Note: the PDK is modified. The flow below ran on ASAP7 with modified .lib files, in which the cells' delays, pin capacitances and power were randomly rescaled. The results are therefore not those of the original ASAP7. The other PDK files (.lef, .gds, wire RC) are unchanged.

$ cat src/rtl/demux_sched_pkg.sv
// ---------------------------------------------------------------------------
// demux_sched_pkg
//
// Purpose : Shared definitions for the round-robin demux scheduler.
//           Holds the channel count, channel index width, the scheduler
//           state enumeration and a one-hot helper used to build the
//           per-channel grant vector from a channel index.
//
// Contents:
//   NUM_CH        - number of requesters sharing the demux (4)
//   CH_W          - width of a channel index (2)
//   sched_state_t - IDLE / GRANT / GAP scheduler states
//   onehot4(ch)   - 4-bit one-hot vector with bit 'ch' set
// ---------------------------------------------------------------------------
package demux_sched_pkg;

    localparam int NUM_CH = 4;
    localparam int CH_W   = 2;

    // IDLE  : nobody owns the demux, waiting for a request
    // GRANT : one channel owns the demux, enable is high
    // GAP   : single dead cycle between grants so sig never moves while enabled
    typedef enum logic [1:0] {
        IDLE  = 2'd0,
        GRANT = 2'd1,
        GAP   = 2'd2
    } sched_state_t;

    // Turns a channel index into the matching one-hot grant vector.
    function automatic logic [NUM_CH-1:0] onehot4(input logic [CH_W-1:0] ch);
        return 4'b0001 << ch;
    endfunction

endpackage

$ cat src/rtl/demux_rr_sched_pick.sv
// ---------------------------------------------------------------------------
// rr_pick4
//
// Purpose : Purely combinational round-robin picker for four requesters.
//           The search starts at the channel after the most recently served
//           one and wraps around, so the last served channel is considered
//           last; it can still win when it is the only requester.
//
// Ports:
//   req     [3:0] in  - per-channel request bits
//   last_ch [1:0] in  - channel that was served most recently
//   valid         out - at least one request is pending
//   ch      [1:0] out - winning channel (holds last_ch when nothing wins)
// ---------------------------------------------------------------------------
module rr_pick4
    import demux_sched_pkg::*;
(
    input  logic [NUM_CH-1:0] req,
    input  logic [CH_W-1:0]   last_ch,
    output logic              valid,
    output logic [CH_W-1:0]   ch
);

    // Walk the four offsets 1..4 from last_ch. The 2-bit add wraps on its
    // own, and offset 4 lands back on last_ch so it is checked last. The
    // first set bit found wins; later hits are ignored via the valid flag.
    always_comb begin
        logic [CH_W-1:0] idx;
        valid = 1'b0;
        ch    = last_ch;
        idx   = last_ch;
        for (int i = 1; i <= NUM_CH; i++) begin
            idx = last_ch + CH_W'(i);
            if (!valid && req[idx]) begin
                valid = 1'b1;
                ch    = idx;
            end
        end
    end

endmodule

$ cat src/rtl/demux_rr_sched.sv
// ---------------------------------------------------------------------------
// demux_rr_sched
//
// Purpose : Round-robin scheduler sharing a 1-to-4 demux between four
//           requesters. Exactly one requester owns the routing path at a
//           time; each grant lasts at most MAX_HOLD cycles, and a single
//           dead cycle is inserted between grants so the demux select never
//           changes while the demux is enabled.
//
// Parameters:
//   MAX_HOLD - maximum consecutive enabled cycles per grant (1..255)
//
// Ports:
//   clk            in  - clock, all state changes on the rising edge
//   rst_n          in  - synchronous active-low reset
//   req      [3:0] in  - per-channel requests, bit i asks for output i
//   sched_en       in  - allows new grants; a running grant always finishes
//   enable         out - demux enable
//   sig      [1:0] out - demux select, current or most recent grant
//   grant    [3:0] out - one-hot owner while enable is high, else zero
//   timeout        out - one-cycle pulse when a grant ends on hold expiry
// ---------------------------------------------------------------------------
module demux_rr_sched
    import demux_sched_pkg::*;
#(
    parameter int MAX_HOLD = 8
)
(
    input  logic              clk,
    input  logic              rst_n,
    input  logic [NUM_CH-1:0] req,
    input  logic              sched_en,
    output logic              enable,
    output logic [CH_W-1:0]   sig,
    output logic [NUM_CH-1:0] grant,
    output logic              timeout
);

    localparam int HOLD_W = $clog2(MAX_HOLD + 1);
    localparam logic [HOLD_W-1:0] HOLD_MAX = HOLD_W'(MAX_HOLD);

    sched_state_t      state;
    sched_state_t      state_nxt;
    logic [HOLD_W-1:0] hold_cnt;
    logic [HOLD_W-1:0] hold_cnt_nxt;
    logic [CH_W-1:0]   last_ch;
    logic [CH_W-1:0]   last_ch_nxt;
    logic [CH_W-1:0]   sig_nxt;
    logic [NUM_CH-1:0] grant_nxt;
    logic              enable_nxt;
    logic              timeout_nxt;

    logic              pick_valid;
    logic [CH_W-1:0]   pick_ch;

    // Current owner still asking, and current owner out of hold budget.
    logic              owner_req;
    logic              hold_done;

    // The picker only matters in IDLE and GAP. In GAP last_ch has already
    // been updated to the channel just served, so it naturally drops to the
    // back of the queue for the next arbitration.
    rr_pick4 u_pick (
        .req     (req),
        .last_ch (last_ch),
        .valid   (pick_valid),
        .ch      (pick_ch)
    );

    assign owner_req = req[sig];
    assign hold_done = (hold_cnt == HOLD_MAX);

    // State register and every registered output. Reset puts last_ch at 3
    // so channel 0 is first in line once reset is released.
    always_ff @(posedge clk) begin
        if (!rst_n) begin
            state    <= IDLE;
            hold_cnt <= '0;
            last_ch  <= CH_W'(NUM_CH - 1);
            sig      <= '0;
            grant    <= '0;
            enable   <= 1'b0;
            timeout  <= 1'b0;
        end else begin
            state    <= state_nxt;
            hold_cnt <= hold_cnt_nxt;
            last_ch  <= last_ch_nxt;
            sig      <= sig_nxt;
            grant    <= grant_nxt;
            enable   <= enable_nxt;
            timeout  <= timeout_nxt;
        end
    end

    // Next-state logic. In GRANT a dropped request is checked before hold
    // expiry so that a release on the last allowed cycle is not reported
    // as a timeout. sched_en only gates the start of a new grant.
    always_comb begin
        state_nxt = state;
        case (state)
            IDLE: begin
                if (sched_en && pick_valid) begin
                    state_nxt = GRANT;
                end
            end
            GRANT: begin
                if (!owner_req || hold_done) begin
                    state_nxt = GAP;
                end
            end
            GAP: begin
                if (sched_en && pick_valid) begin
                    state_nxt = GRANT;
                end else begin
                    state_nxt = IDLE;
                end
            end
            default: begin
                state_nxt = IDLE;
            end
        endcase
    end

    // Output logic: computes the values the output registers take at the
    // next edge. sig is held outside GRANT so it always shows the most
    // recent owner; timeout is only ever raised on the GRANT->GAP edge, so
    // it lives for exactly the one GAP cycle. hold_cnt starts at 1 with the
    // first enabled cycle and saturates at MAX_HOLD by construction.
    always_comb begin
        hold_cnt_nxt = '0;
        last_ch_nxt  = last_ch;
        sig_nxt      = sig;
        grant_nxt    = '0;
        enable_nxt   = 1'b0;
        timeout_nxt  = 1'b0;
        case (state)
            IDLE, GAP: begin
                if (state_nxt == GRANT) begin
                    sig_nxt      = pick_ch;
                    grant_nxt    = onehot4(pick_ch);
                    enable_nxt   = 1'b1;
                    hold_cnt_nxt = HOLD_W'(1);
                end
            end
            GRANT: begin
                if (state_nxt == GAP) begin
                    last_ch_nxt = sig;
                    timeout_nxt = owner_req;
                end else begin
                    grant_nxt    = grant;
                    enable_nxt   = 1'b1;
                    hold_cnt_nxt = hold_cnt + HOLD_W'(1);
                end
            end
            default: begin
                hold_cnt_nxt = '0;
            end
        endcase
    end

endmodule

$ cat config.mk
export PLATFORM = asap7
export DESIGN_NAME = demux_rr_sched
export DESIGN_NICKNAME = d
export VERILOG_FILES = /design/src/rtl/demux_sched_pkg.sv /design/src/rtl/demux_rr_sched_pick.sv /design/src/rtl/demux_rr_sched.sv
export SDC_FILE = /design/constraint.sdc
export NUM_CORES = 1
export LEC_CHECK = 0
export BUFFER_PORTS_ARGS = -buffer_cell BUFx2_ASAP7_75t_R
export CAP_MARGIN = 20
export CORE_UTILIZATION = 29
export CORNER = WC
export CTS_CLUSTER_DIAMETER = 15
export DETAILED_ROUTE_END_ITERATION = 8
export PLACE_DENSITY = 0.5
export SLEW_MARGIN = 10
export SYNTH_ARGS = -nofsm -noshare
export SYNTH_HDL_FRONTEND = slang
export SYNTH_HIERARCHICAL = 1
export SYNTH_MINIMUM_KEEP_SIZE = 0
export SYNTH_SLANG_ARGS = --single-unit
export WC_NLDM_LIB_FILES = /design/modified/asap7sc7p5t_AO_RVT_SS_nldm_211120.lib /design/modified/asap7sc7p5t_INVBUF_RVT_SS_nldm_220122.lib /design/modified/asap7sc7p5t_OA_RVT_SS_nldm_211120.lib /design/modified/asap7sc7p5t_SIMPLE_RVT_SS_nldm_211120.lib /design/modified/asap7sc7p5t_SEQ_RVT_SS_nldm_220123.lib
$ cat constraint.sdc
# times in ps, capacitances in fF
create_clock -name clk -period 472 [get_ports clk]
set_input_delay 118 -clock clk [delete_from_list [all_inputs] [get_ports clk]]
set_output_delay 118 -clock clk [all_outputs]
set_load 2 [all_outputs]
$ cat asap7_excerpts/config.mk
# Excerpt of asap7/config.mk
# A value set with ?= is a default, which the design's own settings replace.
export DONT_USE_CELLS          = *x1p*_ASAP7* *xp*_ASAP7*
export DONT_USE_CELLS          += SDF* ICG*
export IO_PLACER_H             ?= M4
export IO_PLACER_V             ?= M5
export MIN_ROUTING_LAYER       ?= M2
export MIN_CLK_ROUTING_LAYER   ?= M4
export MAX_ROUTING_LAYER       ?= M7
$ cat asap7_excerpts/tech.lef
# Excerpt of asap7/lef/asap7_tech_1x_201209.lef
LAYER M1
  TYPE ROUTING ;
  DIRECTION VERTICAL ;
  PITCH 0.036 ;
  WIDTH 0.018 ;
END M1
LAYER M2
  TYPE ROUTING ;
  DIRECTION HORIZONTAL ;
  WIDTH 0.018 ;
  PITCH 0.045 0.036 ;
END M2
LAYER M3
  TYPE ROUTING ;
  DIRECTION VERTICAL ;
  PITCH 0.036 ;
  WIDTH 0.018 ;
END M3
LAYER M4
  TYPE ROUTING ;
  DIRECTION HORIZONTAL ;
  PITCH 0.048 ;
  WIDTH 0.024 ;
END M4
LAYER M5
  TYPE ROUTING ;
  DIRECTION VERTICAL ;
  PITCH 0.048 ;
  WIDTH 0.024 ;
END M5
LAYER M6
  TYPE ROUTING ;
  DIRECTION HORIZONTAL ;
  PITCH 0.064 ;
  WIDTH 0.032 ;
END M6
LAYER M7
  TYPE ROUTING ;
  DIRECTION VERTICAL ;
  PITCH 0.064 ;
  WIDTH 0.032 ;
  TYPE ROUTING ;
  DIRECTION VERTICAL ;
END M7
# Excerpt of asap7/lef/asap7sc7p5t_28_R_1x_220121a.lef
SITE asap7sc7p5t
  CLASS CORE ;
  SIZE 0.054 BY 0.270 ;
END asap7sc7p5t
$ cat asap7_excerpts/setRC.tcl
# Excerpt of asap7/setRC.tcl
# kohm/um and fF/um, for estimates until the routed wires are extracted.
set_layer_rc -layer M2 -resistance 4.62311E-02 -capacitance 1.84542E-01
set_layer_rc -layer M3 -resistance 3.63251E-02 -capacitance 1.53955E-01
set_layer_rc -layer M4 -resistance 2.03083E-02 -capacitance 1.89434E-01
set_layer_rc -layer M5 -resistance 1.93005E-02 -capacitance 1.71593E-01
set_layer_rc -layer M6 -resistance 1.18619E-02 -capacitance 1.76146E-01
set_layer_rc -layer M7 -resistance 1.25311E-02 -capacitance 1.47030E-01
set_wire_rc -signal -resistance 3.23151E-02 -capacitance 1.73323E-01
set_wire_rc -clock -resistance 5.13971E-02 -capacitance 1.44549E-01
$ cat asap7_excerpts/modified/cells.lib
/* Modified .lib (not the original ASAP7 values) */
/* An excerpt, not the whole library; the values are the modified ones that the flow read. Cells:
   for some kinds of gate, the type with the most total area after synthesis. Some cells of the
   worst setup path after layout are included. Delay tables are given for some arcs of that path,
   cut to the rows and columns near its slews and loads. The other tables are samples, cut to their
   first index points. All files have the units and conditions of the first. Everything else is left
   out. */
/* /design/modified/asap7sc7p5t_AO_RVT_SS_nldm_211120.lib (modified) */
library (asap7sc7p5t_AO_RVT_SS_nldm_211120) {
  delay_model : table_lookup;
  capacitive_load_unit (1,ff);
  leakage_power_unit : "1pW";
  time_unit : "1ps";
  voltage_unit : "1V";
  nom_voltage : 0.63;
  lu_table_template (delay_template_7x7_x1) {
    variable_1 : input_net_transition;
    variable_2 : total_output_net_capacitance;
  }
  cell (AO21x1_ASAP7_75t_R) {
    area : 0.08748;
    leakage_power () {
      value : 1069.03;
    }
    pin (Y) {
      direction : output;
      function : "(A1 * A2) + (B)";
      timing () {
        related_pin : "A1";
        timing_sense : positive_unate;
        timing_type : combinational;
        cell_rise (delay_template_7x7_x1) {
          index_1 ("5, 10");
          index_2 ("0.72, 1.44, 2.88");
          values ( \
            "15.4542, 18.7427, 24.8015", \
            "16.245, 19.5355, 25.5934" \
          );
        }
      }
    }
    pin (A1) {
      direction : input;
      capacitance : 0.550521;
    }
    pin (A2) {
      direction : input;
      capacitance : 0.56523;
    }
    pin (B) {
      direction : input;
      capacitance : 0.566181;
    }
  }
}
/* /design/modified/asap7sc7p5t_INVBUF_RVT_SS_nldm_220122.lib (modified) */
library (asap7sc7p5t_INVBUF_RVT_SS_nldm_211120) {
  lu_table_template (delay_template_7x7_x1) {
    variable_1 : input_net_transition;
    variable_2 : total_output_net_capacitance;
  }
  power_lut_template (power_template_7x7_x1) {
    variable_1 : input_transition_time;
    variable_2 : total_output_net_capacitance;
  }
  cell (BUFx2_ASAP7_75t_R) {
    area : 0.0729;
    pin (Y) {
      direction : output;
      function : "A";
      timing () {
        related_pin : "A";
        timing_sense : positive_unate;
        timing_type : combinational;
        cell_fall (delay_template_7x7_x1) {
          index_1 ("10, 20");
          index_2 ("1.44, 2.88");
          values ( \
            "24.0606, 27.859", \
            "27.0259, 30.8377" \
          );
        }
      }
    }
    pin (A) {
      direction : input;
      capacitance : 0.64832;
    }
  }
  cell (BUFx6f_ASAP7_75t_R) {
    area : 0.1458;
    leakage_power () {
      value : 6845.83;
    }
    pin (Y) {
      direction : output;
      function : "A";
    }
    pin (A) {
      direction : input;
      capacitance : 1.43263;
    }
  }
  cell (INVx1_ASAP7_75t_R) {
    area : 0.04374;
    leakage_power () {
      value : 530.369;
    }
    pin (Y) {
      direction : output;
      function : "!A";
      internal_power () {
        related_pin : "A";
        rise_power (power_template_7x7_x1) {
          index_1 ("5, 10");
          index_2 ("0.72, 1.44, 2.88");
          values ( \
            "0.0795791, 0.0808076, 0.0816809", \
            "0.0773042, 0.0790553, 0.0800847" \
          );
        }
      }
    }
    pin (A) {
      direction : input;
      capacitance : 0.833423;
    }
  }
  cell (INVx2_ASAP7_75t_R) {
    area : 0.05832;
    pin (Y) {
      direction : output;
      function : "!A";
      timing () {
        related_pin : "A";
        timing_sense : negative_unate;
        timing_type : combinational;
        cell_fall (delay_template_7x7_x1) {
          index_1 ("40, 80, 160, 320");
          index_2 ("1.44, 2.88, 5.76");
          values ( \
            "9.22714, 12.3296, 17.0155", \
            "12.456, 16.8647, 23.3855", \
            "16.7621, 22.8355, 32.0032", \
            "22.4446, 31.0546, 43.8654" \
          );
        }
      }
    }
    pin (A) {
      direction : input;
      capacitance : 1.59748;
    }
  }
}
/* /design/modified/asap7sc7p5t_OA_RVT_SS_nldm_211120.lib (modified) */
library (asap7sc7p5t_OA_RVT_SS_nldm_211120) {
  lu_table_template (delay_template_7x7_x1) {
    variable_1 : input_net_transition;
    variable_2 : total_output_net_capacitance;
  }
  power_lut_template (power_template_7x7_x1) {
    variable_1 : input_transition_time;
    variable_2 : total_output_net_capacitance;
  }
  cell (OAI22x1_ASAP7_75t_R) {
    area : 0.1458;
    leakage_power () {
      value : 1710.48;
    }
    pin (Y) {
      direction : output;
      function : "(!A1 * !A2) + (!B1 * !B2)";
      timing () {
        related_pin : "A1";
        timing_sense : negative_unate;
        timing_type : combinational;
        cell_rise (delay_template_7x7_x1) {
          index_1 ("5, 10");
          index_2 ("0.72, 1.44, 2.88");
          values ( \
            "10.7393, 14.0627, 20.5719", \
            "11.5714, 14.931, 21.4885" \
          );
        }
      }
      internal_power () {
        related_pin : "B2";
        when : "(!A1 * A2 * !B1)";
        rise_power (power_template_7x7_x1) {
          index_1 ("5, 10");
          index_2 ("0.72, 1.44, 2.88");
          values ( \
            "0.216368, 0.217053, 0.217664", \
            "0.213729, 0.21408, 0.215567" \
          );
        }
      }
    }
    pin (A1) {
      direction : input;
      capacitance : 1.42038;
    }
    pin (A2) {
      direction : input;
      capacitance : 1.6197;
    }
    pin (B1) {
      direction : input;
      capacitance : 1.29625;
    }
    pin (B2) {
      direction : input;
      capacitance : 1.4954;
    }
  }
}
/* /design/modified/asap7sc7p5t_SIMPLE_RVT_SS_nldm_211120.lib (modified) */
library (asap7sc7p5t_SIMPLE_RVT_SS_nldm_211120) {
  lu_table_template (delay_template_7x7_x1) {
    variable_1 : input_net_transition;
    variable_2 : total_output_net_capacitance;
  }
  cell (AND3x1_ASAP7_75t_R) {
    area : 0.08748;
    leakage_power () {
      value : 1733.97;
    }
    pin (Y) {
      direction : output;
      function : "(A * B * C)";
      timing () {
        related_pin : "A";
        timing_sense : positive_unate;
        timing_type : combinational;
        cell_rise (delay_template_7x7_x1) {
          index_1 ("5, 10");
          index_2 ("0.72, 1.44");
          values ( \
            "19.4178, 22.9502", \
            "20.1508, 23.6623" \
          );
        }
      }
    }
    pin (A) {
      direction : input;
      capacitance : 0.779109;
    }
    pin (B) {
      direction : input;
      capacitance : 0.725809;
    }
    pin (C) {
      direction : input;
      capacitance : 0.724687;
    }
  }
  cell (NAND2x1_ASAP7_75t_R) {
    area : 0.08748;
    leakage_power () {
      value : 866.915;
    }
    pin (Y) {
      direction : output;
      function : "(!A) + (!B)";
      timing () {
        related_pin : "A";
        timing_sense : negative_unate;
        timing_type : combinational;
        cell_rise (delay_template_7x7_x1) {
          index_1 ("5, 10");
          index_2 ("0.72, 1.44");
          values ( \
            "11.1712, 14.7134", \
            "12.3983, 15.9709" \
          );
        }
      }
    }
    pin (A) {
      direction : input;
      capacitance : 1.05438;
    }
    pin (B) {
      direction : input;
      capacitance : 1.05387;
    }
  }
  cell (OR3x1_ASAP7_75t_R) {
    area : 0.08748;
    leakage_power () {
      value : 1382;
    }
    pin (Y) {
      direction : output;
      function : "(A) + (B) + (C)";
      timing () {
        related_pin : "A";
        timing_sense : positive_unate;
        timing_type : combinational;
        cell_rise (delay_template_7x7_x1) {
          index_1 ("5, 10, 20");
          index_2 ("0.72, 1.44, 2.88");
          values ( \
            "9.81791, 12.3051, 17.0712", \
            "10.708, 13.2074, 17.9959", \
            "12.483, 14.9692, 19.7032" \
          );
        }
      }
    }
    pin (A) {
      direction : input;
      capacitance : 0.785326;
    }
    pin (B) {
      direction : input;
      capacitance : 0.730591;
    }
    pin (C) {
      direction : input;
      capacitance : 0.731336;
    }
  }
  cell (XNOR2x2_ASAP7_75t_R) {
    area : 0.16038;
    leakage_power () {
      value : 1967.98;
    }
    pin (Y) {
      direction : output;
      function : "(A * B) + (!A * !B)";
      timing () {
        related_pin : "A";
        timing_sense : positive_unate;
        timing_type : combinational;
        when : "B";
        cell_rise (delay_template_7x7_x1) {
          index_1 ("5, 10, 20");
          index_2 ("1.44, 2.88, 5.76");
          values ( \
            "18.691, 22.1405, 28.1005", \
            "19.4667, 22.9174, 28.878", \
            "20.9955, 24.4399, 30.4023" \
          );
        }
      }
    }
    pin (A) {
      direction : input;
      capacitance : 0.956322;
    }
    pin (B) {
      direction : input;
      capacitance : 0.910318;
    }
  }
}
/* /design/modified/asap7sc7p5t_SEQ_RVT_SS_nldm_220123.lib (modified) */
library (asap7sc7p5t_SEQ_RVT_SS_nldm_220123) {
  lu_table_template (delay_template_7x7) {
    variable_1 : input_net_transition;
    variable_2 : total_output_net_capacitance;
  }
  power_lut_template (passive_power_template_7x1) {
    variable_1 : input_transition_time;
  }
  cell (DFFHQNx1_ASAP7_75t_R) {
    area : 0.2916;
    leakage_power () {
      value : 2487.11;
    }
    pin (QN) {
      direction : output;
      function : "IQN";
      timing () {
        related_pin : "CLK";
        timing_sense : non_unate;
        timing_type : rising_edge;
        cell_rise (delay_template_7x7) {
          index_1 ("20, 40, 80");
          index_2 ("5.76, 11.52, 23.04");
          values ( \
            "72.8538, 96.79, 143.375", \
            "77.1341, 101.073, 147.667", \
            "83.664, 107.598, 154.181" \
          );
        }
      }
    }
    pin (CLK) {
      direction : input;
      capacitance : 0.589562;
      internal_power () {
        when : "(!D * !QN)";
        fall_power (passive_power_template_7x1) {
          index_1 ("5, 10, 20");
          values ( \
            "0.415198, 0.413263, 0.409494" \
          );
        }
      }
    }
    pin (D) {
      direction : input;
      capacitance : 0.692638;
    }
    ff (IQN,IQNN) {
      clocked_on : "CLK";
      next_state : "!D";
    }
  }
}
Results with the modified .lib:
Use of the excerpt's cells after synthesis
{ "synth_cells_by_type": {"columns": ["lib_cell", "count", "area_um2"], "rows": [
  ["DFFHQNx1", 16, 4.666],
  ["INVx1", 19, 0.831],
  ["OAI22x1", 4, 0.583],
  ["AND3x1", 6, 0.525],
  ["AO21x1", 5, 0.437],
  ["NAND2x1", 4, 0.350],
  ["OR3x1", 4, 0.350],
  ["BUFx6f", 2, 0.292],
  ["XNOR2x2", 1, 0.160],
  ["INVx2", 1, 0.058],
  ["types not in the excerpt (18)", 33, 3.835],
  ["all cells", 95, 12.087]
]} }

Cell delays on the worst setup path of the routed design
Extracted parasitics: loads include the wires, and delays are computed at the effective capacitance, not at the whole load.
{ "layout_path_start": {"path_kind": "register -> output", "launch_clock_arrival_ps": 54.9} }
{ "layout_arcs": {"columns": ["lib_cell", "arc", "edge_in_out", "wire_delay_in_ps", "input_slew_ps", "load_cap_fF", "arc_delay_ps"], "rows": [
  ["DFFHQNx1", "CLK to QN", "rise to rise", 0.0, 40.8, 9.29, 91.1],
  ["INVx2", "A to Y", "rise to fall", 1.8, 95.6, 1.96, 14.9],
  ["BUFx2", "A to Y", "fall to fall", 0.1, 16.8, 2.18, 27.9]
]} }
{ "layout_path_end": {"arrival_time_ps": 191.1, "required_ps": 354.0, "path_slack_ps": 162.9} }

Results with the modified .lib:
==> reports/summary.txt <==
global placement routability congestion = 0.489
Initial DRC Count = 15
worst r2r src = sig[0]$_SDFFE_PN0P_
largest stage delay on the critical path = 91 ps
first-pass GRT wire length = 342 µm
worst skew pair latency = 55 ps
setup_tns = 0 ps
DR WL/cell = 1.27 µm
CTS tree = built
PostCTS Resize Cnt = 0
clk slew on worst S/H paths = 41 ps
hold buffer count at cts = 0
via count = 802
Final Max Tran Viols = 0
RR Endpoint = grant[3]$_SDFFE_PN0P_
RSZ-0062 raised after global routing = no
final setup margin = 163 ps
Synth warnings = 33
FMAX = 3240 MHz
Crit Path Max Fanout = 7
share of layout cells above drive strength 1 = 32.7%
Post-Syn Area = 12.1 µm²
Lkg Pwr = 0.137 µW
Placed Area = 14.2 µm²
VDD IR max = 1.29 mV
detailed placer's ending HPWL = 164 µm
Fill cells = 195
synth unique cells = 28
R2R Setup Slk = 209 ps
count of state elements after synthesis = 16
die width = 8.46 µm
status = finished clean
# IOs = 15
postcts setup bufs = 0
GRT Resource Usage Total = 3.90%
clk_skew = 4.65 ps
register area share after synthesis = 38.6%
hold path start = grant[2]$_SDFFE_PN0P_
Worst-Margin Slew = 101 ps
initial core utilization = 30.3%
drt pass-1 iters = 2
delay-heaviest family, CP = flip-flops
crit path cell chain = INVx2, BUFx2
M4 Usage GRT = 2.46%
kind of end point of the critical path = output port
Crit Path Class = reg -> out
post-layout min period = 309 ps
syn_nets = 102
Root Buffer Master = BUFx2
vias in the first global route = 831
final instance area = 14.4 µm²
Worst Path Buf+Inv = 2
pre-CTS worst setup slack = 153 ps
antenna viol nets, final = 0
# diodes = 0
largest net degree at the start of global routing = 9
Slew HR = 68.3%
Synth Area per Inst = 0.127 µm²
Worst EP arrival = 191 ps
area grow syn2layout = 18.9%
CTS Buf Count = 3
Syn Inst Count = 95
fin crit share = 65.5%
data required time at the worst endpoint = 354 ps
Die Area = 71.5 µm²
max_cap viols = 0
CTS sink cnt = 16
wirelength, routed = 198 µm
GRT busiest layer = M2
grt ovf = 0
Vias per Instance = 5.14
hold path depth = 1
crit path max-delay cell type = DFFHQNx1
final net count = 119
final hold vios = 0
number of remaining DRC errors = 0
PwrDens = 4910 mW/mm²
final setup fails = 0
hold path endpoint = grant[2]$_SDFFE_PN0P_
DIE HEIGHT = 8.46 µm
PortBufs = 14
htree depth = 1
hold crit path type = reg -> reg
CTS Buffer Depth = 2
core area = 39.9 µm²
FP Rows = 23
total chip power = 70.6 µW
critical path startpoint category = flop
worst reg-to-reg path cell count = 5
M2 Track Usage GR = 7.82%
M3 Use GR = 7.46%
## metal layers
layer	wire length, µm	up-vias	part of all wire [%]
M1	-	360	-
M2	84	405	42
M3	89	33	45
M4	19	4	9.6
M5	4	0	2.0
M6	0	0	0
M7	0	-	0
## report_power, final
group | internal (µW) | switching (µW)
combinational | 7.37 | 11.0
clock | 5.96 | 11.4
sequential | 31.7 | 3.07
## Yosys cell counts
cell,number,area share (%)
BUFx6f,2,2.4
OR2x2,2,1.4
AO32x1,2,1.9
OR3x1,4,2.9
AND4x1,4,3.4
OAI21x1,3,2.9
DFFHQNx1,16,39
AOI211x1,1,1.4
INVx4,1,0.72
OA211x2,4,3.9
AO21x2,1,0.84
OA21x2,1,0.84
XOR2x2,1,1.3
OAI22x1,4,4.8
OR4x1,1,0.84
AND5x1,1,0.97
AOI21x1,2,1.9
NAND2x1,4,2.9
INVx1,19,6.9
AND3x1,6,4.3
OA22x2,1,1.2
XNOR2x2,1,1.3
INVx2,1,0.48
NAND2x2,2,2.4
AO21x1,5,3.6
AO22x1,2,2.2
AND2x2,3,2.2
AO221x2,1,1.3
## placed cells by master (no fill, tap or decap)
master     n
INVx1     19
BUFx2     17
DFFHQNx1  16
AND3x1     6
AO21x1     5
OA211x2    4
AND4x1     4
OR3x1      4
NAND2x1    4
OAI22x1    4
AND2x2     3
OAI21x1    3
AOI21x1    2
NAND2x2    2
AO32x1     2
OR2x2      2
AO22x1     2
INVx4      1
INVx2      1
AOI211x1   1
XNOR2x2    1
XOR2x2     1
AND5x1     1
AO21x2     1
OA22x2     1
AO221x2    1
OA21x2     1
OR4x1      1
## flip-flops by register name (all words and copies together), names as in the netlist
signal	cells
grant	4
hold_cnt	4
last_ch	2
sig	2
state	2
enable	1
timeout	1
## cell type report
| type | count | area, µm² | share of cell area, % |
|---|---|---|---|
| Multi-Input combinational cell | 56 | 6.15 | 42.8 |
| Timing Repair Buffer | 14 | 1.02 | 7.10 |
| Sequential cell | 16 | 4.67 | 32.5 |
| Tap cell | 46 | 1.34 | 9.33 |
| Clock buffer | 3 | 0.219 | 1.52 |
| Inverter | 21 | 0.977 | 6.80 |
## worst register-to-register path: stages, from the launching register on
cell and delay (ps):
DFFHQNx1 91, NAND2x2 18, OA211x2 41, AOI211x1 50
NAND2x2 32, OAI22x1 17
## per-stage QoR
stage	util (%)	instances	hold slack (ps)
floorplan	-	95	49.7
global placement	35.5	153	51.1
detailed placement	35.5	153	51.7
CTS	36.0	156	51.2
global route	36.0	156	53.6
finish	36.0	156	50.7
## kinds of logic after synthesis
| group | synth area share [%] |
|---|---|
| flops | 38.6 |
| xor+xnor | 2.65 |
| simple gates | 21.4 |
| compound gates | 26.9 |
| buf+inv | 10.5 |
## how the worst max path moves through the flow
stage | from | end | depth (start not counted)
final | sig[0]$_SDFFE_PN0P_ | sig[0] | 2
after global routing | sig[0]$_SDFFE_PN0P_ | sig[0] | 2
after CTS | sig[0]$_SDFFE_PN0P_ | sig[0] | 2
after detailed placement | req[2] | grant[0]$_SDFFE_PN0P_ | 6
after global placement | req[2] | grant[0]$_SDFFE_PN0P_ | 6
after floorplan | req[2] | grant[0]$_SDFFE_PN0P_ | 5
Note: power is estimated with default switching activity, not from simulation.
